**src/rtl/fetch_stage_pkg.sv**
```systemverilog
// Shared cpu constants for the 16-bit pipeline.
// Word width, fetch FSM encoding and default fetch values.
package fetch_stage_pkg;

  localparam int unsigned XLEN = 16;

  typedef logic [XLEN-1:0] word_t;

  localparam word_t      DEF_RESET_PC   = 16'h0000;
  localparam word_t      DEF_NOP_INST   = 16'h0000;
  localparam logic [3:0] DEF_HLT_OPCODE = 4'hF;

  localparam logic [0:0] ST_RUN    = 1'b0;
  localparam logic [0:0] ST_HALTED = 1'b1;

  function automatic logic is_hlt(
    input word_t      w,
    input logic [3:0] op
  );
    return w[XLEN-1:XLEN-4] == op;
  endfunction

endpackage

```
**src/rtl/if_id_reg.sv**
```systemverilog
// IF/ID pipeline register: instruction, PC+2 and valid.
// Reset clears all fields; flush wins over hold and keeps pc_plus2.
module if_id_reg
  import fetch_stage_pkg::*;
#(
  parameter word_t NOP_INST = DEF_NOP_INST
) (
  input  logic  clk,
  input  logic  rst,
  input  logic  flush,
  input  logic  hold,
  input  word_t inst_in,
  input  word_t pc_plus2_in,
  output word_t instruction,
  output word_t pc_plus2,
  output logic  valid
);

  always_ff @(posedge clk) begin
    if (rst) begin
      instruction <= NOP_INST;
      pc_plus2    <= '0;
      valid       <= 1'b0;
    end else if (flush) begin
      instruction <= NOP_INST;
      valid       <= 1'b0;
    end else if (!hold) begin
      instruction <= inst_in;
      pc_plus2    <= pc_plus2_in;
      valid       <= 1'b1;
    end
  end

endmodule

```
**src/rtl/fetch_stage.sv**
```systemverilog
// IF stage: PC register, run/halt FSM and IF/ID register.
// Priority per edge: rst > redirect_D > stall_F > FSM action.
module fetch_stage
  import fetch_stage_pkg::*;
#(
  parameter word_t      RESET_PC   = DEF_RESET_PC,
  parameter word_t      NOP_INST   = DEF_NOP_INST,
  parameter logic [3:0] HLT_OPCODE = DEF_HLT_OPCODE
) (
  input  logic  clk,
  input  logic  rst,
  input  logic  stall_F,
  input  logic  redirect_D,
  input  word_t redirect_pc_D,
  input  word_t imem_data,
  output word_t imem_addr,
  output word_t pc,
  output word_t instruction,
  output word_t pc_plus2_D,
  output logic  valid_D,
  output logic  halted_F
);

  logic [0:0] state;
  word_t      pc_next_seq;
  logic       hlt_seen;
  logic       flush;

  assign pc_next_seq = pc + 16'd2;
  assign hlt_seen    = is_hlt(imem_data, HLT_OPCODE);
  assign imem_addr   = pc;
  assign halted_F    = (state == ST_HALTED);

  // A halted stage keeps squashing IF/ID until a redirect arrives.
  assign flush = redirect_D | (!stall_F && state == ST_HALTED);

  always_ff @(posedge clk) begin
    if (rst) begin
      pc    <= RESET_PC;
      state <= ST_RUN;
    end else if (redirect_D) begin
      pc    <= redirect_pc_D;
      state <= ST_RUN;
    end else if (!stall_F && state == ST_RUN) begin
      if (hlt_seen) state <= ST_HALTED;
      else          pc    <= pc_next_seq;
    end
  end

  if_id_reg #(
    .NOP_INST(NOP_INST)
  ) u_if_id (
    .clk         (clk),
    .rst         (rst),
    .flush       (flush),
    .hold        (stall_F),
    .inst_in     (imem_data),
    .pc_plus2_in (pc_next_seq),
    .instruction (instruction),
    .pc_plus2    (pc_plus2_D),
    .valid       (valid_D)
  );

endmodule

```
**config.mk**
```make
export PLATFORM = ihp-sg13g2
export DESIGN_NAME = fetch_stage
export DESIGN_NICKNAME = d
export VERILOG_FILES = /design/src/rtl/fetch_stage_pkg.sv /design/src/rtl/if_id_reg.sv /design/src/rtl/fetch_stage.sv
export SDC_FILE = /design/constraint.sdc
export NUM_CORES = 1
export LEC_CHECK = 0
export ABC_AREA = 1
export BUFFER_PORTS_ARGS = -buffer_cell sg13g2_buf_2
export CAP_MARGIN = 5
export CORE_UTILIZATION = 37
export CTS_CLUSTER_DIAMETER = 100
export CTS_CLUSTER_SIZE = 8
export DETAILED_ROUTE_END_ITERATION = 16
export GPL_ROUTABILITY_DRIVEN = 0
export GPL_TIMING_DRIVEN = 0
export SYNTH_ARGS = -nofsm -noshare
export SYNTH_HDL_FRONTEND = slang
export SYNTH_SLANG_ARGS = --single-unit
```
**constraint.sdc**
```tcl
create_clock -name clk -period 3.25 [get_ports clk]
set_input_delay 0.65 -clock clk [delete_from_list [all_inputs] [get_ports clk]]
set_output_delay 0.65 -clock clk [all_outputs]
set_load 0.01 [all_outputs]
```
# ---- After elaboration in Yosys (flattened, before gate mapping)
# Cells that the tools add are included.
dict set report op_classes {
  add_sub_neg 1
  bitwise_logic 4
  n_mux 3
  n_reduce_logical 9
  magnitude_cmp 0
  n_shift 0
  div 0
  eq_ne 2
  mul 0
}
# cell count
set op_table {}
lappend op_table {{16-bit two-way mux} 3}
lappend op_table {{16-bit by 2-bit adder with 16-bit output, second input constant} 1}
lappend op_table {{2-bit AND reduction} 3}
lappend op_table {{4-bit equality test, second input constant} 1}
lappend op_table {{2-bit OR reduction} 2}
lappend op_table {{1-bit inverter} 3}
lappend op_table {{1-bit logical AND} 2}
lappend op_table {{2-bit inequality test, second input constant} 1}
lappend op_table {{2-bit nonzero test} 1}
lappend op_table {{1-bit logical NOT} 1}
lappend op_table {{1-bit bitwise OR} 1}
dict set report totals {
  romBits 0
  latch_bits 0
  regBits 50
  out_inout_bits 66
  mem_bits_rw 0
  inputBits 36
  mem_count 0
  elab_cells 24
}

# ---- Longest topological paths before layout
# Gate-level depths: netlist (run 1).
dict set report depth {
  word_depth 5
  depth_mapped 10
  mapped_depth_nobuf 10
}

# ---- By module
# A second synthesis (run 1) with hierarchy kept.
dict set report unflattened {
  hier_cells 313
  hier_area_um2 4909.2
}
# mod area_each_um2 seq_area_each_um2 n_inst cells_per_inst
set modules_own_cells {}
lappend modules_own_cells {if_id_reg 2997.4 1616.6 1 177}
lappend modules_own_cells {fetch_stage 1911.8 832.8 1 136}

# ---- Least setup slack after synthesis (run 1)
# No wires, ideal clock.
dict set report synth_timing {
  kind {input -> register}
  startpoint {input imem_data[12]}
  endpoint {register pc[14] (netlist: imem_addr[14])}
  t_arrival_ns 1.431
  stages 7
  setup_slack_ns 1.695
  n_path_buf 1
  setup_time_ns 0.124
  cell_sequence {inv_1 -> nor4_1 -> nor3_1 -> nor2_1 -> buf_1 -> a22oi_1 -> a21oi_2}
}
dict set report synth_via {
  elab_chain_cells 3
}
# element line
set synth_lines {}
lappend synth_lines {{start, declared} fetch_stage.sv:15} ;# input word_t imem_data,
lappend synth_lines {{4-bit equality test} fetch_stage_pkg.sv:20} ;# return w[XLEN-1:XLEN-4] == op;
lappend synth_lines {{2-bit inequality test (no source line)} -}
lappend synth_lines {{2-bit AND reduction (no source line)} -}
lappend synth_lines {{end signal, assigned} fetch_stage.sv:42} ;# pc <= redirect_pc_D;
lappend synth_lines {{end signal, assigned} fetch_stage.sv:46} ;# else pc <= pc_next_seq;
lappend synth_lines {{end, declared} fetch_stage.sv:17} ;# output word_t pc,
# Every way passes these cells.
# A chain may end at the register's enable or synchronous reset.

# ---- Final worst setup path (run 1)
# Same ends and word-level chain as after synthesis.

==> qor.yml, run 1 <==
synth:
  avgSynthCellArea_um2: 15.4
  netlist_area_mm2: 0.00443
  ys_ff_latch: 50
  synth_top_cell_area_share_pct: 55.3
  synth_area_leader_cell: "dfrbpq_1"
  seq_area_frac_synth_pct: 55.3
  ys_top_cells_by_area: "dfrbpq_1, a21oi_1, nand2_1"
  ys.warnings.count: 1
  syn_inst: 288
  synth_cell_type_count: 23
die:
  num_rows: 28
  ioPinCount: 102
  tapCellCount: 0
  initial_utilization_pct: 38.4
  fp.dieW_um: 144
  die_height_um: 144
  die-area_mm2: 0.0208
  core-area_mm2: 0.0115
drt:
  ant_nets: 0
  wl_per_cell_um: 22.2
  initialDrtViolationCount: 70
  dr_total_vias: 2269
  drt-total-wl_um: 10300
  drc: 0
  via_per_inst: 4.89
  dr.pass1.iters: 4
sta:
  drv_slew: 0
  skew_ns: 0.00512
  period_minus_slack_ns: 1.74
  max_freq_mhz: 573
  worst_slew_pin_slew_ns: 0.252
  fin_crit_sh_pct: 53.7
  rsz0062_at_grt: "false"
  tns_ns: 0
  final-hold-violation-count: 0
  holdWs_ns: 0.291
  max_slew_margin_pct: 90.0
  drv_fanout: 0
  setup_viol: 0
global_route:
  grt_overflow: 0
  grt_pass1_vias: 2362
  metal2_usage_pct: 16.8
  grt_use_total_pct: 6.74
  antenna_found_initial: 0
  grt_use_metal4_pct: 0
  gr-usage-metal3_pct: 10.9
  grt_busiest_layer: "Metal2"
  grt_max_degree: 9
  grt_pass1_wl_um: 15600
place:
  dp_hpwl_um: 8500
  io_buffers: 99
  dp_cells: 449
worst_setup_path:
  critPathSlowestCell: "nor4_1"
  arrival_ns: 1.85
  worst_r2r_path_depth: 9
  critPathKind: "input port to flip-flop"
  worstPathMaxFanout: 8
  slowest_delay_ns: 0.22
  cp-end-kind: "flip-flop"
  crit-reg2reg-capture: "imem_addr[14]$_SDFFE_PP0P_"
  worstSetupStartpointType: "input port"
  crit_chain: "buf_2 > inv_1 > nor4_1 > nor3_1 > nor2_1 > buf_1 > buf_1 > a22oi_1 > a21oi_2"
  reg2reg_slack_ns: 1.52
  cp_common_cell: "buf_1"
  r2r_start: "imem_addr[1]$_SDFFE_PP0P_"
  required_ns: 3.36
final_layout:
  drive_gt1_share_pct: 24.8
  layout_common_cells: "buf_2, dfrbpq_1, tiehi, a21oi_1, buf_1"
  post-route-util_pct: 51.5
  post_layout_nonfiller_instances: 464
  diodes: 0
  layout_commonest_cell: "buf_2"
  final_nets: 496
  area_growth_pct: 34.1
clock_network:
  cts_buffers: 9
  clk_pin_slew_ns: 0.05
  clk_latency_ns: 0.24
  cts_tree: "built"
  postCtsHoldBufs: 0
  htreeDepth: 3
  clock_tree.buffer_depth: 2
  cts.sinks: 50
  cts-root-buf: "buf_4"
  postCtsSetupRepairBufs: 0
  ctsResizeCount: 0
run:
  cap_violations: 0
power_and_ir_drop:
  vdd_drop_max_v: 0.00224
  p_per_area_mw_per_mm2: 211
  total_leakage_power_nw: 369
min_path:
  min_path_cells: 2
  hold_class: "flip-flop to flip-flop"
  min_from: "u_if_id.pc_plus2[0]$_SDFFE_PP0P_"
  holdPathEnd: "u_if_id.pc_plus2[0]$_SDFFE_PP0P_"
outcome:
  status: "completed"
[area by class of cell]
class,count,area (um^2)
fillers,703,5590
flip-flops and latches,50,2450
multi-input cells,170,1540
repair buffers,112,992
tie cells,50,363
plain buffers,33,241
inverters,34,185
clock buffers,9,131
clock inverters,6,32.7
[sequential cells by signal, indices dropped and copies added, names as in the netlist]
signal / count
halted_F: 1
u_if_id.valid: 1
imem_addr: 16
u_if_id.instruction: 16
u_if_id.pc_plus2: 16
[cell usage after synthesis]
cell,count
dfrbpq_1,50
a21oi_1,48
nand2_1,39
inv_1,34
buf_1,32
nor2_1,23
o21ai_1,18
a22oi_1,14
xnor2_1,7
nand2b_1,3
nand3_1,3
nor3_2,3
nand2_2,2
nor3_1,2
xor2_1,2
a21oi_2,1
a221oi_1,1
and2_1,1
buf_2,1
nand4_1,1
nor2b_1,1
nor4_1,1
tiehi,1
[routing by layer]
metal,wire length [um],vias up
Metal4,242,0
Metal5,0,-
Metal3,4460,32
Metal2,5580,975
Metal1,-,1262
[worst max-delay path: cells and delay by family]
| kind | cells | cell delay (ns) |
|---|---|---|
| simple gates | 3 | 0.54 |
| compound gates | 2 | 0.21 |
| buf+inv | 4 | 0.46 |
[how the worst max path moves through the flow]
stage / startpoint / to / slack (ns) / depth (start not counted)
6_report: imem_data[12] / imem_addr[14]$_SDFFE_PP0P_ / 1.51 / 9
5_1_grt: imem_addr[1]$_SDFFE_PP0P_ / imem_addr[14]$_SDFFE_PP0P_ / 1.32 / 9
3_3_place_gp: imem_data[12] / imem_addr[14]$_SDFFE_PP0P_ / 1.34 / 8
2_1_floorplan: imem_data[12] / imem_addr[14]$_SDFFE_PP0P_ / 1.69 / 7
3_5_place_dp: imem_data[12] / imem_addr[13]$_SDFFE_PP0P_ / 1.27 / 9
4_1_cts: imem_addr[1]$_SDFFE_PP0P_ / imem_addr[14]$_SDFFE_PP0P_ / 1.51 / 9
[kinds of logic after synthesis]
group / synth area share (%)
AOI/OAI and AO/OA: 17.6
and+or+nand+nor: 14.3
buffers and inverters: 9.63
DFF: 55.3
xor gates and xnor gates: 2.95
other: 0.164
[metrics by stage]
stage / instance area, um^2 / setup slack (ns) / power, W
global placement: 5680 / 1.34 / 0.00101
CTS: 5940 / 1.51 / 0.00127
finish: 5940 / 1.51 / 0.00125
global route: 5940 / 1.32 / 0.00130
floorplan: 4780 / 1.69 / 0.000955
detailed placement: 5780 / 1.27 / 0.00102
[power by group]
group / internal (W) / switching, W / total [W]
combinational: 0.0000563 / 0.0000723 / 0.000129
clock: 0.000108 / 0.000136 / 0.000243
sequential: 0.000865 / 0.0000162 / 0.000881
total: 0.00103 / 0.000224 / 0.00125
Note: power is estimated with default switching activity, not from simulation.
==> run 2, diff against run 1 <==
==> constraint.sdc (replaced) <==
create_clock -name clk -period 1.7 [get_ports clk]
set_input_delay 0.34 -clock clk [delete_from_list [all_inputs] [get_ports clk]]
set_output_delay 0.34 -clock clk [all_outputs]
set_load 0.01 [all_outputs]
==> qor.yml, run 2 (same netlist as run 1, synthesis figures left out) <==
outcome:
  status: "completed"  # unchanged
sta:
  period_minus_slack_ns: 1.61
  skew_ns: 0.00376  # was 0.00512 ns
  max_slew_margin_pct: 89.6  # was 90.0%
  rsz0062_at_grt: "true"  # was false
  drv_fanout: 0  # unchanged
  drv_slew: 0  # unchanged
  final-hold-violation-count: 0  # unchanged
  fin_crit_sh_pct: 94.6
  setup_viol: 0  # unchanged
  worst_slew_pin_slew_ns: 0.261  # was 0.252 ns
  max_freq_mhz: 622
final_layout:
  area_growth_pct: 36.2  # was 34.1%
  final_nets: 508  # was 496
  diodes: 0  # unchanged
  layout_commonest_cell: "buf_2"  # unchanged
  drive_gt1_share_pct: 24.8  # about the same
  post_layout_nonfiller_instances: 476  # was 464
  layout_common_cells: "buf_2, buf_1, tiehi, a21oi_1, dfrbpq_1"  # was buf_2, dfrbpq_1, tiehi, a21oi_1, buf_1
  num-fill-cells: 696  # was 703
worst_setup_path:
  slowest_delay_ns: 0.22  # about the same
  worstPathMaxFanout: 4  # was 8
  arrival_ns: 1.72  # was 1.85 ns
  crit_chain: "nand2_2 > nor3_2 > nand4_1 > nor3_2 > nand3_1 > nor3_2 > xor2_1 > nand2_2 > a21oi_2"  # was buf_2 > inv_1 > nor4_1 > nor3_1 > nor2_1 > buf_1 > buf_1 > a22oi_1 > a21oi_2
  worst_r2r_path_depth: 9  # unchanged
  cp_common_cell: "nor3_2"  # was buf_1
  cp-end-kind: "flip-flop"  # unchanged
  critPathKind: "flip-flop to flip-flop"  # was input port to flip-flop
  required_ns: 1.81  # was 3.36 ns
  worstSetupStartpointType: "flip-flop"  # was input port
  critPathSlowestCell: "dfrbpq_2"  # was nor4_1
place:
  dp_cells: 449  # unchanged
  io_buffers: 99  # unchanged
  dp_hpwl_um: 8500  # unchanged
min_path:
  min_path_cells: 3  # was 2
  hold_class: "input port to flip-flop"  # was flip-flop to flip-flop
power_and_ir_drop:
  switchingPower_w: 0.000427  # was 0.000224 W
  p_int_w: 0.00197  # was 0.00103 W
  sw_frac_of_total_pct: 17.8  # was 17.9%
  p_seq_share_pct: 70.2  # was 70.3%
  combinationalPowerShare_pct: 10.5  # was 10.3%
  p_per_area_mw_per_mm2: 398  # was 211 mW/mm^2
  fin_total_pwr_w: 0.00240  # was 0.00125 W
  pwr-share-clk_pct: 19.3  # was 19.4%
  vdd_drop_max_v: 0.00429  # was 0.00224 V
  total_leakage_power_nw: 365  # was 369 nW
drt:
  initialDrtViolationCount: 92  # was 70
  wl_per_cell_um: 21.8  # was 22.2 um
  drt-total-wl_um: 10400  # was 10300 um
  dr_total_vias: 2313  # was 2269
  drc: 0  # unchanged
  via_per_inst: 4.86  # was 4.89
  ant_nets: 0  # unchanged
  dr.pass1.iters: 4  # unchanged
clock_network:
  clk_pin_slew_ns: 0.05  # about the same
  cts_buffers: 9  # unchanged
  clk_latency_ns: 0.23  # was 0.24 ns
  clock_tree.buffer_depth: 2  # unchanged
  cts.sinks: 50  # unchanged
  htreeDepth: 3  # unchanged
  cts-root-buf: "buf_4"  # unchanged
  cts_tree: "built"  # unchanged
global_route:
  metal2_usage_pct: 16.8  # unchanged
  gr-usage-metal3_pct: 10.9  # about the same
  antenna_found_initial: 0  # unchanged
  grt_busiest_layer: "Metal2"  # unchanged
  grt_pass1_wl_um: 15600  # about the same
  grt_max_degree: 9  # unchanged
  grt_overflow: 0  # unchanged
  grt_use_total_pct: 6.75  # was 6.74%
  grt_use_metal4_pct: 0  # unchanged
  grt_pass1_vias: 2368  # was 2362
die:
  initial_utilization_pct: 38.4  # unchanged
  die-area_mm2: 0.0208  # unchanged
  ioPinCount: 102  # unchanged
  die_height_um: 144  # unchanged
  core-area_mm2: 0.0115  # unchanged
  num_rows: 28  # unchanged
  fp.dieW_um: 144  # unchanged
  tapCellCount: 0  # unchanged
run:
  cap_violations: 0  # unchanged
-- run 2: cell count changes in the layout (fill, tap and decap cells not counted), sizes merged --
cell  delta
buf     +12
-- run 2: power groups by stage --
stage | Clock (W) | Combinational [W] | Sequential (W)
2_1_floorplan | 0 | 0.000115 | 0.00171
3_3_place_gp | 0 | 0.000235 | 0.00170
3_5_place_dp | 0 | 0.000247 | 0.00171
4_1_cts | 0.000487 | 0.000248 | 0.00168
5_1_grt | 0.000525 | 0.000282 | 0.00169
6_report | 0.000462 | 0.000251 | 0.00168
-- run 2: layout make-up --
cell class                      count  area, um^2  share of cell area, %
Multi-Input combinational cell    170        1540                   25.6
Clock buffer                        9         131                   2.17
Tie cell                           50         363                   6.02
Sequential cell                    50        2450                   40.7
Inverter                           34         185                   3.07
Timing Repair Buffer              124        1080                   17.9
Buffer                             33         241                   4.00
Clock inverter                      6        32.7                  0.542
-- run 2: stage by stage --
| step | setup TNS, ns | setup slack [ns] | instance area [um^2] | hold WS, ns | util (%) |
|---|---|---|---|---|---|
| floorplan | 0 | 0.248 | 4780 | 0.291 | - |
| global placement | -0.0128 | -0.0128 | 5680 | 0.278 | 49.3 |
| detailed placement | -0.0172 | -0.0172 | 5780 | 0.285 | 50.1 |
| CTS | 0 | 0.0355 | 5950 | 0.260 | 51.6 |
| global route | -0.0510 | -0.0358 | 6030 | 0.246 | 52.3 |
| finish | 0 | 0.0915 | 6030 | 0.272 | 52.3 |
-- run 2: per-layer routing --
layer / part of all wire (%) / wire, um
Metal2: 55 / 5680
Metal3: 43 / 4500
Metal4: 2.0 / 212
Metal5: 0 / 0
-- run 2: worst paths after layout --
kind,slack [ns],endpoint,start
min,0.27,imem_addr[0]$_SDFFE_PP0P_,redirect_pc_D[0]
min reg2reg,0.29,u_if_id.pc_plus2[0]$_SDFFE_PP0P_,u_if_id.pc_plus2[0]$_SDFFE_PP0P_
max reg2reg,0.09,imem_addr[14]$_SDFFE_PP0P_,imem_addr[1]$_SDFFE_PP0P_
max,0.09,imem_addr[14]$_SDFFE_PP0P_,imem_addr[1]$_SDFFE_PP0P_
-- run 2: timing repair --
item	CTS	global route
endpoints found under the setup margin	2	6
hold buffers	0	0
hold endpoints to repair	0	0
setup buffers	1	11
gates resized for setup	0	3
pin swaps	0	6
-- run 2: worst max-delay path: cells and delay by family, from the launching register on --
| family | cells | cell delay [ns] |
|---|---|---|
| AND/OR/NAND/NOR | 7 | 1.01 |
| flip-flops | 1 | 0.22 |
| XOR/XNOR | 1 | 0.19 |
| AO/OA/AOI/OAI | 1 | 0.06 |
==> run 3, diff against run 2 <==
--- a/config.mk
+++ b/config.mk
@@ -8,12 +8,15 @@
 export ABC_AREA = 1
 export BUFFER_PORTS_ARGS = -buffer_cell sg13g2_buf_2
 export CAP_MARGIN = 5
-export CORE_UTILIZATION = 37
+export CELL_PAD_IN_SITES_DETAIL_PLACEMENT = 2
+export CELL_PAD_IN_SITES_GLOBAL_PLACEMENT = 2
+export CORE_UTILIZATION = 30
 export CTS_CLUSTER_DIAMETER = 100
 export CTS_CLUSTER_SIZE = 8
 export DETAILED_ROUTE_END_ITERATION = 16
 export GPL_ROUTABILITY_DRIVEN = 0
 export GPL_TIMING_DRIVEN = 0
+export PLACE_DENSITY_LB_ADDON = 0.1
 export SYNTH_ARGS = -nofsm -noshare
 export SYNTH_HDL_FRONTEND = slang
 export SYNTH_SLANG_ARGS = --single-unit
==> qor.yml, run 3 (same netlist as run 1, synthesis figures left out) <==
worst_setup_path:
  arrival_ns: 1.64  # was 1.72 ns
  r2r_start: "imem_addr[2]$_SDFFE_PP0P_"  # was imem_addr[1]$_SDFFE_PP0P_
  worstPathMaxFanout: 8  # was 4
  cp-end-kind: "flip-flop"  # unchanged
  worstSetupStartpointType: "input port"  # was flip-flop
  required_ns: 1.81  # about the same
  crit_start: "imem_data[13]"  # was imem_addr[1]$_SDFFE_PP0P_
  critPathKind: "input port to flip-flop"  # was flip-flop to flip-flop
die:
  die-area_mm2: 0.0245  # was 0.0208 mm^2
  fp.dieW_um: 156  # was 144 um
  tapCellCount: 0  # unchanged
  core-area_mm2: 0.0142  # was 0.0115 mm^2
  ioPinCount: 102  # unchanged
  num_rows: 31  # was 28
  initial_utilization_pct: 31.2  # was 38.4%
  die_height_um: 156  # was 144 um
power_and_ir_drop:
  vdd_drop_max_v: 0.00482  # was 0.00429 V
  switchingPower_w: 0.000452  # was 0.000427 W
  pwr-share-clk_pct: 19.9  # was 19.3%
  sw_frac_of_total_pct: 18.7  # was 17.8%
  p_seq_share_pct: 69.6  # was 70.2%
  p_per_area_mw_per_mm2: 403  # was 398 mW/mm^2
  p_int_w: 0.00197  # about the same
  total_leakage_power_nw: 519  # was 365 nW
  combinationalPowerShare_pct: 10.6  # was 10.5%
global_route:
  grt_pass1_wl_um: 18400  # was 15600 um
  grt_overflow: 0  # unchanged
  grt_pass1_vias: 2589  # was 2368
  grt_max_degree: 9  # unchanged
  antenna_found_initial: 0  # unchanged
  grt_use_total_pct: 6.90  # was 6.75%
clock_network:
  cts_tree: "built"  # unchanged
  postCtsHoldBufs: 0  # unchanged
  clk_pin_slew_ns: 0.05  # about the same
  htreeDepth: 3  # unchanged
  cts_buffers: 9  # unchanged
  cts.sinks: 50  # unchanged
  clock_tree.buffer_depth: 2  # unchanged
  clk_latency_ns: 0.24  # was 0.23 ns
  cts-root-buf: "buf_4"  # unchanged
final_layout:
  area_growth_pct: 35.6  # was 36.2%
  layout_commonest_cell: "buf_2"  # unchanged
  final_nets: 504  # was 508
  post-route-util_pct: 42.4  # was 52.3%
  diodes: 0  # unchanged
  layout_common_cells: "buf_2, buf_1, tiehi, a21oi_1, dfrbpq_1"  # unchanged
  drive_gt1_share_pct: 25.2  # was 24.8%
drt:
  drc: 0  # unchanged
  via_per_inst: 4.86  # about the same
  wl_per_cell_um: 25.8  # was 21.8 um
  dr.pass1.iters: 4  # unchanged
  ant_nets: 0  # unchanged
  dr_total_vias: 2293  # was 2313
  initialDrtViolationCount: 80  # was 92
  drt-total-wl_um: 12200  # was 10400 um
sta:
  max_slew_margin_pct: 88.7  # was 89.6%
  drv_fanout: 0  # unchanged
  worst_slew_pin_slew_ns: 0.283  # was 0.261 ns
  skew_ns: 0.00384  # was 0.00376 ns
  setup_viol: 0  # unchanged
  drv_slew: 0  # unchanged
  period_minus_slack_ns: 1.52  # was 1.61 ns
  rsz0062_at_grt: "false"  # was true
  holdWs_ns: 0.276  # was 0.272 ns
  final-hold-violation-count: 0  # unchanged
  fin_crit_sh_pct: 89.6  # was 94.6%
  max_freq_mhz: 657  # was 622 MHz
min_path:
  hold_class: "input port to flip-flop"  # unchanged
  min_from: "imem_data[3]"  # was redirect_pc_D[0]
run:
  cap_violations: 0  # unchanged
place:
  dp_hpwl_um: 10100  # was 8500 um
  io_buffers: 99  # unchanged
outcome:
  status: "completed"  # unchanged
run 3: cell types whose count changed in the layout (fill, tap and decap cells not counted), sizes merged:
cell,delta
buf,-4
run 3: worst max-delay path: stages:
cell and delay, ns:
buf_2 0.06, inv_1 0.04, nor4_1 0.24, nor3_1 0.10
nor2_1 0.25, buf_1 0.17, buf_1 0.23, a22oi_1 0.13
a21oi_2 0.08
run 3: timing repair:
item	CTS	global route
cloned	0	0
endpoints found under the hold margin	0	0
setup endpoints to repair	6	6
pin swaps	4	5
resized for setup	2	1
setup buffers	4	4
run 3: through the flow:
stage	total power (W)	instances	worst slack, ns	instance area, um^2	setup TNS [ns]
6_report	0.00242	472	0.178	6000	0
5_1_grt	0.00254	472	0.0189	6000	0
4_1_cts	0.00245	468	0.0124	5970	0
3_5_place_dp	0.00197	449	-0.155	5780	-1.18
3_3_place_gp	0.00195	436	-0.105	5680	-0.203
2_1_floorplan	0.00182	337	0.248	4780	0
run 3: power groups by stage:
stage | Clock (W) | Sequential, W | Combinational (W)
floorplan | 0 | 0.00171 | 0.000115
global placement | 0 | 0.00171 | 0.000241
detailed placement | 0 | 0.00171 | 0.000258
CTS | 0.000506 | 0.00168 | 0.000259
global route | 0.000559 | 0.00169 | 0.000289
finish | 0.000481 | 0.00168 | 0.000256
run 3: path summary, 6_finish.rpt:
path                            depth (start not counted)  slack (ns)                             endpoint
worst min register to register                          2        0.30     u_if_id.pc_plus2[0]$_SDFFE_PP0P_
worst max register to register                         10        0.18           imem_addr[14]$_SDFFE_PP0P_
worst min-delay path                                    3        0.28  u_if_id.instruction[3]$_SDFFE_PP0N_
worst max-delay path                                    9        0.18           imem_addr[14]$_SDFFE_PP0P_
run 3: layout make-up:
type                            instances  area (um^2)
Buffer                                 33          241
Fill cell                            1006         8170
Inverter                               34          185
Timing Repair Buffer                  120         1050
Tie cell                               50          363
Multi-Input combinational cell        170         1540
Clock inverter                          6         32.7
Sequential cell                        50         2450
Clock buffer                            9          131
run 3: per-layer routing:
layer	global-route usage, %	up-vias	wire length, um
Metal5	0	-	0
Metal4	0	0	5
Metal3	10.4	2	5150
Metal2	18.0	1015	7050
Metal1	-	1276	-
